--- src/rtl/serial_subtractor.sv ---
// Bit-serial subtractor: diff = a - b, one bit per clock LSB first, using a single borrow flip-flop.
// Optional signed-overflow output is enabled by defining SERIAL_SUB_OVF_EN.
module serial_subtractor #(
  parameter int WIDTH = 4
) (
  input  logic             clk,
  input  logic             rst,
  input  logic             start,
  input  logic [WIDTH-1:0] a,
  input  logic [WIDTH-1:0] b,
  output logic             busy,
  output logic             done,
  output logic [WIDTH-1:0] diff,
  output logic             bout
`ifdef SERIAL_SUB_OVF_EN
  ,
  output logic             ovf
`endif
);

  localparam int CNT_W = $clog2(WIDTH);
  localparam logic [CNT_W-1:0] LAST = CNT_W'(WIDTH - 1);

  typedef enum logic [1:0] {
    IDLE = 2'd0,
    RUN  = 2'd1,
    DONE = 2'd2
  } state_t;

  state_t           state_q;
  logic [WIDTH-1:0] a_q;
  logic [WIDTH-1:0] b_q;
  logic [WIDTH-1:0] res_q;
  logic             br_q;
  logic [CNT_W-1:0] cnt_q;
  logic             busy_q;
  logic             done_q;
  logic [WIDTH-1:0] diff_q;
  logic             bout_q;

  logic             dbit_d;
  logic             br_d;
  logic [WIDTH-1:0] res_d;
  logic [WIDTH-1:0] a_d;
  logic [WIDTH-1:0] b_d;

  function automatic logic sub_bit(input logic ai, input logic bi, input logic br);
    return ai ^ bi ^ br;
  endfunction

  function automatic logic sub_borrow(input logic ai, input logic bi, input logic br);
    return (~ai & bi) | (~(ai ^ bi) & br);
  endfunction

  // One full-subtractor slice on the current operand LSBs; result fills from the MSB end.
  always_comb begin
    dbit_d = sub_bit(a_q[0], b_q[0], br_q);
    br_d   = sub_borrow(a_q[0], b_q[0], br_q);
    res_d  = {dbit_d, res_q[WIDTH-1:1]};
    a_d    = {1'b0, a_q[WIDTH-1:1]};
    b_d    = {1'b0, b_q[WIDTH-1:1]};
  end

`ifdef SERIAL_SUB_OVF_EN
  logic a_msb_q;
  logic b_msb_q;
  logic ovf_q;
  logic ovf_d;

  // The final slice produces the result MSB, so overflow is known on the completing edge.
  always_comb begin
    ovf_d = (a_msb_q ^ b_msb_q) & (dbit_d ^ a_msb_q);
  end

  always_ff @(posedge clk or posedge rst) begin
    if (rst) begin
      a_msb_q <= 1'b0;
      b_msb_q <= 1'b0;
      ovf_q   <= 1'b0;
    end else begin
      if (state_q != RUN && start) begin
        a_msb_q <= a[WIDTH-1];
        b_msb_q <= b[WIDTH-1];
      end
      if (state_q == RUN && cnt_q == LAST) begin
        ovf_q <= ovf_d;
      end
    end
  end

  assign ovf = ovf_q;
`endif

  always_ff @(posedge clk or posedge rst) begin
    if (rst) begin
      state_q <= IDLE;
      a_q     <= '0;
      b_q     <= '0;
      res_q   <= '0;
      br_q    <= 1'b0;
      cnt_q   <= '0;
      busy_q  <= 1'b0;
      done_q  <= 1'b0;
      diff_q  <= '0;
      bout_q  <= 1'b0;
    end else begin
      case (state_q)
        IDLE, DONE: begin
          done_q <= 1'b0;
          if (start) begin
            a_q     <= a;
            b_q     <= b;
            res_q   <= '0;
            br_q    <= 1'b0;
            cnt_q   <= '0;
            busy_q  <= 1'b1;
            state_q <= RUN;
          end else begin
            state_q <= IDLE;
          end
        end
        RUN: begin
          a_q   <= a_d;
          b_q   <= b_d;
          res_q <= res_d;
          br_q  <= br_d;
          cnt_q <= cnt_q + 1'b1;
          // Published outputs change only here, so partial results never leak out.
          if (cnt_q == LAST) begin
            diff_q  <= res_d;
            bout_q  <= br_d;
            busy_q  <= 1'b0;
            done_q  <= 1'b1;
            state_q <= DONE;
          end
        end
        default: begin
          busy_q  <= 1'b0;
          done_q  <= 1'b0;
          state_q <= IDLE;
        end
      endcase
    end
  end

  assign busy = busy_q;
  assign done = done_q;
  assign diff = diff_q;
  assign bout = bout_q;

endmodule

--- config.mk ---
export PLATFORM = asap7
export DESIGN_NAME = serial_subtractor
export DESIGN_NICKNAME = d
export VERILOG_FILES = /design/src/rtl/serial_subtractor.sv
export SDC_FILE = /design/constraint.sdc
export NUM_CORES = 1
export LEC_CHECK = 0
export BUFFER_PORTS_ARGS = -buffer_cell BUFx3_ASAP7_75t_R
export CELL_PAD_IN_SITES_DETAIL_PLACEMENT = 0
export CELL_PAD_IN_SITES_GLOBAL_PLACEMENT = 1
export CORE_UTILIZATION = 41
export CORNER = WC
export CTS_BUF_LIST = BUFx16f_ASAP7_75t_R
export CTS_CLUSTER_DIAMETER = 10
export DETAILED_ROUTE_END_ITERATION = 6
export HOLD_SLACK_MARGIN = 3.0
export PLACE_DENSITY_LB_ADDON = 0.15
export SYNTH_ARGS = -nofsm -noshare
export SYNTH_HDL_FRONTEND = slang
export SYNTH_SLANG_ARGS = --single-unit
--- constraint.sdc ---
# times in ps, capacitances in fF
create_clock -name clk -period 330 [get_ports clk]
set_input_delay 16.5 -clock clk [delete_from_list [all_inputs] [get_ports clk]]
set_output_delay 16.5 -clock clk [all_outputs]
set_load 5 [all_outputs]
# Yosys cells after proc, flatten, opt, wreduce, memory -nomap -nowiden
# Index checks and enable logic that the tools add are counted.
# word_totals
elab_cells	47
romBits	0
mem_bits_rw	0
n_memories	0
latchBits	0
ff_bits	24
output_inout_bits	7
in_bits	11
# classes
n_addsub	1
shifts	0
n_bitwise	7
order_cmp	0
mul	0
muxes	18
n_eq_ne	5
div	0
n_reduce_logical	6
# ops
operator	n
$pmux W4 S2	3
$mux W4	3
$pmux W2 S2	2
$mux W1	6
$reduce_and A2 Y1	3
$eq A2 B2 Y1 const B	2
$mux W2	2
$ne A2 B2 Y1 const B	2
$pmux W1 S2	2
$add A2 B1 Y2 const B	1
$and A1 B1 Y1	2
$eq A2 B1 Y1 const B	1
$logic_not A2 Y1	1
$not A1 Y1	2
$reduce_bool A2 Y1	1
$reduce_or A2 Y1	1
$xor A1 B1 Y1	2
$or A1 B1 Y1	1

# Depth between registers and ports, before layout
# Gate-level depths: netlist of run 1.
# logic_depth
ltp_word	5
depth_mapped	6
ltp_nobuf	5

# Worst setup path before layout of run 1
# No wires, ideal clock.
# synth_timing
path_kind	register to register
start	register b_q[0]
end	register res_q[3]
setup_ps	33.3
t_arrival_ps	291.6
path_buffers	1
t_required_ps	296.7
setup_slack_ps	5.1
synth_period_minus_slack_ps	324.9
path_stages_with_launch	7
path_cell_list	DFFASRHQNx1 > INVx1 > FAx1 > INVx1 > NAND2x1 > AO32x1 > BUFx2
# synth_between
elab_chain_cells	3
# synth_rtl
item	line_no	text
start: declaration	32	logic [WIDTH-1:0] b_q;
start signal: assignment	98	b_q <= '0;
start signal: assignment	112	b_q <= b;
start signal: assignment	124	b_q <= b_d;
$xor A1 B1 Y1 (2 in a row)	48	return ai ^ bi ^ br;
named net dbit_d	41	logic dbit_d;
$pmux W4 S2	107	case (state_q)
end signal: assignment	125	res_q <= res_d;
end: declaration	33	logic [WIDTH-1:0] res_q;
# The timed path passes the listed nets, and every way through them passes these cells.
# A chain may end at the register's enable or synchronous reset.

# Worst setup path in the final report of run 1
# Ends and elaborated chain as after synthesis.

==> results.md, run 1 <==
- Complex-gate fraction of the synthesized area: 23.4%
- Adder-cell share of the synthesized area: 1.19%
- Hold depth: 3
- Combinational family with the most area after synthesis: compound AO/OA/AOI/OAI gates
- Unrepaired setup endpoints after global routing: false
- Top-area cell type share of the netlist area: 48.8%
- Reg2reg start: b_q[0]
- Nets: 175
- Final min period: 315 ps
- Routed Wire Length: 299 µm
- Die Area: 71.5 µm²
- Top delay family on crit path: flip-flops
- Vias in the first global route: 1,181
- Initial Util: 42.8%
- #FFs+latches synth: 22
- Setup TNS Final: 0 ps
- Endpoints failing setup: 0
- Post-Place Worst Slack: 16.7 ps
- Mean routed wirelength per cell: 1.44 µm
- Status: complete, no violations
- Largest buffer count on any clock path: 2
- Global-route track usage on M2: 13.2%
- Setup WS post-layout: 14.8 ps
- M4 Resource Use GR: 1.62%
- Total CTS buffers: 3
- Clock skew: 2.22 ps
- Most frequent CP cell: INVx1
- Die Y: 8.46 µm
- Final Cell Area: 21.7 µm²
- Post-CTS Setup Inserts: 0
- XOR/XNOR Fraction of Synth Area: 0.939%
- FF-to-FF path depth: 5
- Final Cycle Share: 95.5%
- Post-CTS Resized: 0
- Worst Path Class, Setup: flip-flop to flip-flop
- Initial drt markers: 13
- Row cnt: 23
- Post-synthesis cell area: 17.1 µm²
- CP Depth: 5
- Critical path buffers and inverters: 2
- Biggest cell delay along the critical path: 82 ps
- Ys Warns: 1
- Area of the multi-input gates: 6.90 µm²
- GRT Residual Overflow: 0
- # IOs: 18
- Root Buffer: BUFx16f
- CTS Sinks: 22
- Port bufs: 17
- Largest net degree at the start of global routing: 23
- Grt peak-use layer: M2
- Vias per inst: 5.70
- GR Layer Usage M3: 11.9%
- Post-synthesis simple-gate area fraction: 14.8%
- Core footprint: 39.9 µm²
- Global-route wire length before repair: 526 µm
- VDD IR max: 0.00498 V
- Dpl cells: 204
- Routed Antenna Nets: 0
- Slew HR: 53.3%
- Fillers: 216
- Hold wc startpoint: start
- Min-Delay Path Class: input pin to flip-flop
- Max FO, Critical Path: 3
- Startpoint class of the critical path: flip-flop
- Die span in x: 8.46 µm
- Post-synth top area cell: DFFASRHQNx1
- Clock transition at the registers of the reported paths: 15 ps
- Syn avg cell area: 0.142 µm²
- Worst Path Required: 349 ps
- Area grow syn2layout: 27.0%
- Hold slack final: 15.8 ps
- Global Route Usage Sum: 5.83%
- HPWL after detailed placement: 221 µm
- FF+latch area: 8.34 µm²
- Min-Delay Endpoint: res_q[2]
- Slew Viols, Final: 0
- Static Leak: 196 nW
- # diodes: 0
- Setup slack, reg-to-reg: 15 ps
- FMAX: 3170 MHz
- Tot Pwr: 375 µW
- Share of layout cells above drive strength 1: 27.2%
- Worst Setup SP: b_q[0]
- CTS Hold Bufs: 0
- Synth Instances: 120
- Reg2reg end: res_q[3]
- CTS tree: done
- Worst setup EP type: flip-flop
- Clock Latency Late Sink: 50 ps
- Top cells by area, synth: DFFASRHQNx1, AOI21x1, AO21x1
- Seq/Total Area, Yosys: 48.8%
- Unique cell type count in the Yosys netlist: 24
- First-pass iteration count of the detailed router: 2
- Final Wtd Congestion: 0.458
- Max cap viols: 0
- Worst-margin pin slew: 149 ps
- Area of placed instances: 20.7 µm²
- DR vias: 1,185
- CP arrival: 334 ps
- CP max stage cell: DFFASRHQNx1
- Post-Layout Cell Count: 208
- H-Tree Depth: 1
- Crit-path cells: INVx1 -> FAx1 -> INVx1 -> NAND2x1 -> AO32x1
- Final hold violations: 0
- Power Density: 17,300 nW/µm²
- Core Util, Final: 54.4%
- DRC viols: 0
## state kept, by name, indices dropped and copies added, names as in the netlist
name and flops:
diff 4, busy 1, res_q 3, state_q 2, br_q 1, b_q 4
a_q 4, cnt_q 2, bout 1
## placed cells by master, fill, tap and decap left out
| cell type | n |
|---|---|
| BUFx3 | 18 |
| NOR2x1 | 5 |
| BUFx2 | 8 |
| OR4x1 | 1 |
| DFFASRHQNx1 | 22 |
| AND3x1 | 1 |
| BUFx16f | 3 |
| OA21x2 | 2 |
| AND4x1 | 5 |
| INVx1 | 19 |
| INVx4 | 1 |
| AO32x1 | 6 |
| AO21x1 | 11 |
| TIEHIx1 | 22 |
| OA211x2 | 2 |
| AO22x1 | 2 |
| FAx1 | 1 |
| XOR2x2 | 1 |
| AOI21x1 | 10 |
| OR3x1 | 4 |
| AND2x2 | 7 |
| INVx2 | 2 |
| OAI21x1 | 4 |
| NAND2x1 | 5 |
## layer usage
layer | routed length (µm) | vias to the layer above
M4 | 24 | 13
M1 | - | 458
M7 | 0 | -
M2 | 117 | 655
M3 | 144 | 59
M6 | 0 | 0
M5 | 12 | 0
## logic make-up (layout without fill, tap and decap cells)
group | count (synthesis) | count (layout)
other cells | 1 | 22
buf+inv | 30 | 51
fa+ha+maj | 1 | 1
compound gates | 37 | 37
xor+xnor | 1 | 1
simple gates | 28 | 28
flops | 22 | 22
## cell usage after synthesis
master	count
INVx2	1
OR3x1	4
OA21x2	2
AO21x1	11
AND4x1	5
OR4x1	1
XOR2x2	1
AOI21x1	10
AO22x1	2
INVx4	1
AO32x1	6
TIEHIx1	1
BUFx2	5
BUFx6f	2
INVx1	19
OA211x2	2
BUFx3	2
OAI21x1	4
NOR2x1	5
FAx1	1
DFFASRHQNx1	22
AND3x1	1
AND2x2	7
NAND2x1	5
## report_power, final
part | internal (mW) | switching, mW | leakage (nW)
clock network | 0.0498 | 0.0224 | 21.9
registers | 0.103 | 0.0228 | 51.6
logic | 0.0822 | 0.0948 | 123
## worst min-delay path: cells and delay by family
kind                   cells  cell delay (ps)
buffers and inverters      1               28
and+or+nand+nor            1               29
AOI/OAI and AO/OA          1               12
## final cells by class
class	instances	share of cell area, %
clock inverters	1	0.269
clock buffers	3	4.44
flip-flops and latches	22	38.4
multi-input cells	67	31.8
tie cells	22	4.44
inverters	21	4.50
repair buffers	26	9.95
well taps	46	6.18
## worst max path at each step
| stage | end | slack [ps] |
|---|---|---|
| floorplan | res_q[3] | 5 |
| global placement | res_q[3] | 20 |
| detailed placement | res_q[3] | 17 |
| CTS | res_q[3] | 16 |
| global route | res_q[3] | 1 |
| finish | res_q[3] | 15 |
Power figures use the tool's default switching activity.
==> run 2: changes to the inputs <==
--- a/config.mk
+++ b/config.mk
@@ -8,7 +8,7 @@
 export BUFFER_PORTS_ARGS = -buffer_cell BUFx3_ASAP7_75t_R
 export CELL_PAD_IN_SITES_DETAIL_PLACEMENT = 0
 export CELL_PAD_IN_SITES_GLOBAL_PLACEMENT = 1
-export CORE_UTILIZATION = 41
+export CORE_UTILIZATION = 45
 export CORNER = WC
 export CTS_BUF_LIST = BUFx16f_ASAP7_75t_R
 export CTS_CLUSTER_DIAMETER = 10
==> constraint.sdc (replaced) <==
# times in ps, capacitances in fF
create_clock -name clk -period 338 [get_ports clk]
set_input_delay 16.9 -clock clk [delete_from_list [all_inputs] [get_ports clk]]
set_output_delay 16.9 -clock clk [all_outputs]
set_load 5 [all_outputs]
==> run 2 against run 1 <==
Power down 2.2%. Combinational power down 4%. Register-to-register slack better by 3 ps. Via count down 2.1%. Non-clock buffer count down 1. Cell area down 0.60%. Core utilization up 5.1 points. Sequential share of layout area up 0.23 points. Worst setup slack better by 3.4 ps. Sequential power about the same. Fmax down 1.4%. Critical endpoint is now b_q[0]. Largest cell class unchanged.
==> results.md, run 2 (synthesis results as in run 1) <==
- Power Density: 17,000 nW/µm² (was 17,300 nW/µm²)
- Row cnt: 22 (was 23)
- Max cap viols: 0 (unchanged)
- FF+latch area: 8.34 µm² (unchanged)
- Max FO, Critical Path: 12 (was 3)
- Root Buffer: BUFx16f (unchanged)
- Die Y: 8.16 µm (was 8.46 µm)
- Startpoint class of the critical path: flip-flop (unchanged)
- DRC viols: 0 (unchanged)
- Critical Path Sink: b_q[0] (was res_q[3])
- Critical path buffers and inverters: 2 (unchanged)
- CP arrival: 338 ps (was 334 ps)
- CTS tree: done (unchanged)
- Clock transition at the registers of the reported paths: 17 ps (was 15 ps)
- Global-route wire length before repair: 509 µm (was 526 µm)
- VDD IR max: 0.00555 V (was 0.00498 V)
- Routed Wire Length: 307 µm (was 299 µm)
- Clock Latency Late Sink: 51 ps (was 50 ps)
- DR vias: 1,160 (was 1,185)
- Slew Viols, Final: 0 (unchanged)
- Nets: 174 (was 175)
- Setup WS post-layout: 18.2 ps (was 14.8 ps)
- Hold slack final: 14.4 ps (was 15.8 ps)
- Port bufs: 17 (unchanged)
- Slew HR: 54.1% (was 53.3%)
- Setup slack, reg-to-reg: 18 ps (was 15 ps)
- Setup TNS Final: 0 ps (unchanged)
- Core Util, Final: 59.5% (was 54.4%)
- Mean routed wirelength per cell: 1.50 µm (was 1.44 µm)
- Area of the multi-input gates: 6.90 µm² (unchanged)
- Unrepaired setup endpoints after global routing: false (unchanged)
- Clock skew: 2.83 ps (was 2.22 ps)
- Area of placed instances: 20.5 µm² (was 20.7 µm²)
- Die span in x: 8.16 µm (was 8.46 µm)
- Share of layout cells above drive strength 1: 26.7% (was 27.2%)
- Post-Place Worst Slack: 21.1 ps (was 16.7 ps)
- CP max stage cell: DFFASRHQNx1 (unchanged)
- First-pass iteration count of the detailed router: 3 (was 2)
- Final Cycle Share: 94.6% (was 95.5%)
- FF-to-FF path depth: 4 (was 5)
- Vias per inst: 5.66 (was 5.70)
- Final Wtd Congestion: 0.476 (was 0.458)
- # diodes: 0 (unchanged)
- Largest buffer count on any clock path: 2 (unchanged)
- FMAX: 3130 MHz (was 3170 MHz)
- Fillers: 198 (was 216)
- Reg2reg start: state_q[0] (was b_q[0])
- Worst Path Required: 356 ps (was 349 ps)
- Die Area: 66.6 µm² (was 71.5 µm²)
- Core footprint: 36.2 µm² (was 39.9 µm²)
- Crit-path cells: INVx1 -> BUFx2 -> OA211x2 -> AO21x1 (was INVx1 -> FAx1 -> INVx1 -> NAND2x1 -> AO32x1)
- CTS Hold Bufs: 0 (unchanged)
- Worst Path Class, Setup: flip-flop to flip-flop (unchanged)
- Worst-margin pin slew: 147 ps (was 149 ps)
- H-Tree Depth: 1 (unchanged)
- Area grow syn2layout: 26.2% (was 27.0%)
- # IOs: 18 (unchanged)
- Static Leak: 195 nW (was 196 nW)
- Worst setup EP type: flip-flop (unchanged)
- Initial drt markers: 25 (was 13)
- Post-CTS Setup Inserts: 0 (unchanged)
- HPWL after detailed placement: 224 µm (was 221 µm)
- Endpoints failing setup: 0 (unchanged)
- Worst Setup SP: state_q[0] (was b_q[0])
- Largest net degree at the start of global routing: 23 (unchanged)
- Initial Util: 47.1% (was 42.8%)
- Status: complete, no violations (unchanged)
- Final Cell Area: 21.6 µm² (was 21.7 µm²)
- Global Route Usage Sum: 5.98% (was 5.83%)
- Min-Delay Path Class: input pin to flip-flop (unchanged)
- Final hold violations: 0 (unchanged)
- Routed Antenna Nets: 0 (unchanged)
- Post-CTS Resized: 0 (unchanged)
- GRT Residual Overflow: 0 (unchanged)
- Total CTS buffers: 3 (unchanged)
- Top delay family on crit path: flip-flops (unchanged)
- CP Depth: 4 (was 5)
- CTS Sinks: 22 (unchanged)
- Most frequent cells in the layout: DFFASRHQNx1, TIEHIx1, INVx1 (unchanged)
- Final min period: 320 ps (was 315 ps)
- Vias in the first global route: 1,134 (was 1,181)
- Biggest cell delay along the critical path: 121 ps (was 82 ps)
- Reg2reg end: b_q[0] (was res_q[3])
[run 2: cell types whose count changed in the layout (fill, tap and decap cells not counted)]
cell | before | now
BUFx2 | 8 | 7
[run 2: cell type report]
type,instances,share of cell area [%]
flip-flops and latches,22,38.7
tie cells,22,4.46
inverters,21,4.53
clock inverters,1,0.270
well taps,44,5.95
repair buffers,25,9.67
multi-input cells,67,32.0
clock buffers,3,4.46
[run 2: per-layer routing]
layer	vias up	global-route usage [%]	wire length [µm]
M2	647	13.7	130
M4	12	2.04	19
M5	0	2.14	11
M7	-	0	0
M1	456	-	-
M6	0	0	0
M3	45	11.6	145
[run 2: worst register-to-register path, stage by stage, from the launching register on]
cell         delay (ps)
DFFASRHQNx1         121
INVx1                33
BUFx2                58
OA211x2              49
AO21x1               26
[run 2: per-stage QoR]
stage          power [mW]  std cells
3_3_place_gp        0.293        201
4_1_cts             0.368        205
2_1_floorplan       0.271        141
6_report            0.367        205
5_1_grt             0.380        205
3_5_place_dp        0.296        201
[run 2: where the power goes]
group	switching, mW	internal (mW)
logic	0.0909	0.0793
clock network	0.0228	0.0486
registers	0.0245	0.101
total	0.138	0.228
[run 2: how the worst min path moves through the flow]
| stage | start | endpoint | slack [ps] | depth (start not counted) |
|---|---|---|---|---|
| 2_1_floorplan | a[0] | a_q[0] | 48 | 3 |
| 5_1_grt | start | res_q[1] | 19 | 3 |
| 3_5_place_dp | start | res_q[2] | 72 | 3 |
| 4_1_cts | start | res_q[2] | 16 | 3 |
| 3_3_place_gp | start | cnt_q[0] | 72 | 3 |
| 6_report | start | cnt_q[0] | 14 | 3 |
==> run 3: changes to the inputs <==
--- a/config.mk
+++ b/config.mk
@@ -6,9 +6,7 @@
 export NUM_CORES = 1
 export LEC_CHECK = 0
 export BUFFER_PORTS_ARGS = -buffer_cell BUFx3_ASAP7_75t_R
-export CELL_PAD_IN_SITES_DETAIL_PLACEMENT = 0
-export CELL_PAD_IN_SITES_GLOBAL_PLACEMENT = 1
-export CORE_UTILIZATION = 45
+export CORE_UTILIZATION = 57
 export CORNER = WC
 export CTS_BUF_LIST = BUFx16f_ASAP7_75t_R
 export CTS_CLUSTER_DIAMETER = 10
==> run 3 against run 2 <==
Final cell count down 2.9%. Clock power about the same. Largest power group unchanged. Cell area fell by 0.61%. Non-clock buffer count is the same. Count of clock-buffer cells in the layout did not move. Register-to-register slack hardly changed. Clock skew decreased by 0.69 ps. Via count rose by 1.8%. Combinational power is essentially flat.
==> results.md, run 3 (synthesis results as in run 1) <==
- Die Area: 55.9 µm² (was 66.6 µm²)
- Largest buffer count on any clock path: 2 (unchanged)
- CP arrival: 339 ps (was 338 ps)
- Global Route Usage Sum: 6.74% (was 5.98%)
- Die span in x: 7.48 µm (was 8.16 µm)
- CTS tree: done (unchanged)
- Wire length on M4: 27 µm (was 19 µm)
- First-pass iteration count of the detailed router: 2 (was 3)
- Setup TNS Final: 0 ps (unchanged)
- Area grow syn2layout: 25.4% (was 26.2%)
- Clock skew: 2.14 ps (was 2.83 ps)
- DRC viols: 0 (unchanged)
- VDD IR max: 0.0107 V (was 0.00555 V)
- Final hold violations: 0 (unchanged)
- Post-CTS Resized: 0 (unchanged)
- HPWL after detailed placement: 216 µm (was 224 µm)
- Post-Layout Cell Count: 199 (was 205)
- Area of placed instances: 20.4 µm² (was 20.5 µm²)
- Post-CTS Setup Inserts: 0 (unchanged)
- Initial Util: 61.7% (was 47.1%)
- Routed Wire Length: 287 µm (was 307 µm)
- # IOs: 18 (unchanged)
- Core Util, Final: 77.4% (was 59.5%)
- Status: complete, no violations (unchanged)
- Min-Delay Path Class: input pin to async pin (was input pin to flip-flop)
- Worst Path Class, Setup: flip-flop to flip-flop (unchanged)
- M3 routed WL: 149 µm (was 145 µm)
- Dpl cells: 195 (was 201)
- Largest net degree at the start of global routing: 22 (was 23)
- Most frequent cells in the layout: DFFASRHQNx1, TIEHIx1, INVx1 (unchanged)
- Final Wtd Congestion: 0.478 (was 0.476)
- Global-route wire length before repair: 502 µm (was 509 µm)
- Port bufs: 17 (unchanged)
- Endpoints failing setup: 0 (unchanged)
- Routed length on M2: 99 µm (was 130 µm)
- Nets: 174 (unchanged)
- Max FO, Critical Path: 3 (was 12)
- Final Cell Area: 21.4 µm² (was 21.6 µm²)
- CTS Hold Bufs: 0 (unchanged)
- Root Buffer: BUFx16f (unchanged)
- GRT Residual Overflow: 0 (unchanged)
- Final Cycle Share: 94.8% (was 94.6%)
- Clock Latency Late Sink: 50 ps (was 51 ps)
- FMAX: 3120 MHz (was 3130 MHz)
- Slew Viols, Final: 0 (unchanged)
- Initial drt markers: 14 (was 25)
- CTS Sinks: 22 (unchanged)
- Slew HR: 50.6% (was 54.1%)
- H-Tree Depth: 1 (unchanged)
- Max cap viols: 0 (unchanged)
- # diodes: 0 (unchanged)
- Clock transition at the registers of the reported paths: 15 ps (was 17 ps)
- Unrepaired setup endpoints after global routing: false (unchanged)
- Final min period: 321 ps (was 320 ps)
- Startpoint class of the critical path: flip-flop (unchanged)
- Static Leak: 197 nW (was 195 nW)
- Core footprint: 27.7 µm² (was 36.2 µm²)
- Vias per inst: 5.93 (was 5.66)
- Routed Antenna Nets: 0 (unchanged)
- Vias in the first global route: 1,178 (was 1,134)
- Power Density: 17,100 nW/µm² (was 17,000 nW/µm²)
- Row cnt: 19 (was 22)
- DR vias: 1,181 (was 1,160)
- Worst-margin pin slew: 158 ps (was 147 ps)
- Die Y: 7.48 µm (was 8.16 µm)
- Share of layout cells above drive strength 1: 26.7% (unchanged)
- Worst setup EP type: flip-flop (unchanged)
- Worst Path Required: 356 ps (about the same)
- Total CTS buffers: 3 (unchanged)
- Mean routed wirelength per cell: 1.44 µm (was 1.50 µm)
-- run 3: cell types whose count changed in the layout (fill, tap and decap cells not counted) --
cell / delta
BUFx2: -1
BUFx5: +1
-- run 3: path summary, 6_finish.rpt --
path | cells after the start | to | start | slack [ps]
max | 5 | res_q[3] | b_q[0] | 17
min | 2 | bout | rst | 5
max reg2reg | 5 | res_q[3] | b_q[0] | 17
min reg2reg | 1 | a_q[2] | a_q[2] | 82
max in group asynchronous | 3 | br_q | rst | 227
min in group clk | 3 | cnt_q[0] | start | 18
-- run 3: per-layer routing --
layer | share of wire (%) | vias to the layer above | GRT usage [%]
M7 | 0 | - | 0
M6 | 0 | 0 | 0
M5 | 3.5 | 0 | 2.37
M4 | 9.4 | 11 | 2.03
M3 | 52 | 67 | 14.3
M2 | 34 | 647 | 14.1
M1 | - | 456 | -
-- run 3: power breakdown --
| group | leakage, nW | switching, mW | internal, mW |
|---|---|---|---|
| logic | 123 | 0.0910 | 0.0798 |
| registers | 51.6 | 0.0240 | 0.101 |
| clock network | 21.9 | 0.0224 | 0.0486 |
| total | 197 | 0.137 | 0.229 |
-- run 3: worst max-delay path, cell delays in order, from the launching register on --
cell	delay [ps]
DFFASRHQNx1	83
INVx1	37
FAx1	78
INVx1	30
NAND2x1	23
AO32x1	37
-- run 3: final cells by class --
class,count,area (µm²)
Clock inverter,1,0.0583
Tie cell,22,0.962
Sequential cell,22,8.34
Clock buffer,3,0.962
Fill cell,123,6.27
Inverter,21,0.977
Tap cell,38,1.11
Timing Repair Buffer,25,2.13
Multi-Input combinational cell,67,6.90
-- run 3: stage by stage --
step | setup WS [ps] | hold WS [ps] | power [mW]
6_report | 17.5 | 5.10 | 0.367
5_1_grt | 2.28 | 10.4 | 0.380
2_1_floorplan | 13.1 | 47.5 | 0.271
3_5_place_dp | 17.4 | 62.6 | 0.296
3_3_place_gp | 31.4 | 62.0 | 0.292
4_1_cts | 17.2 | 7.88 | 0.367
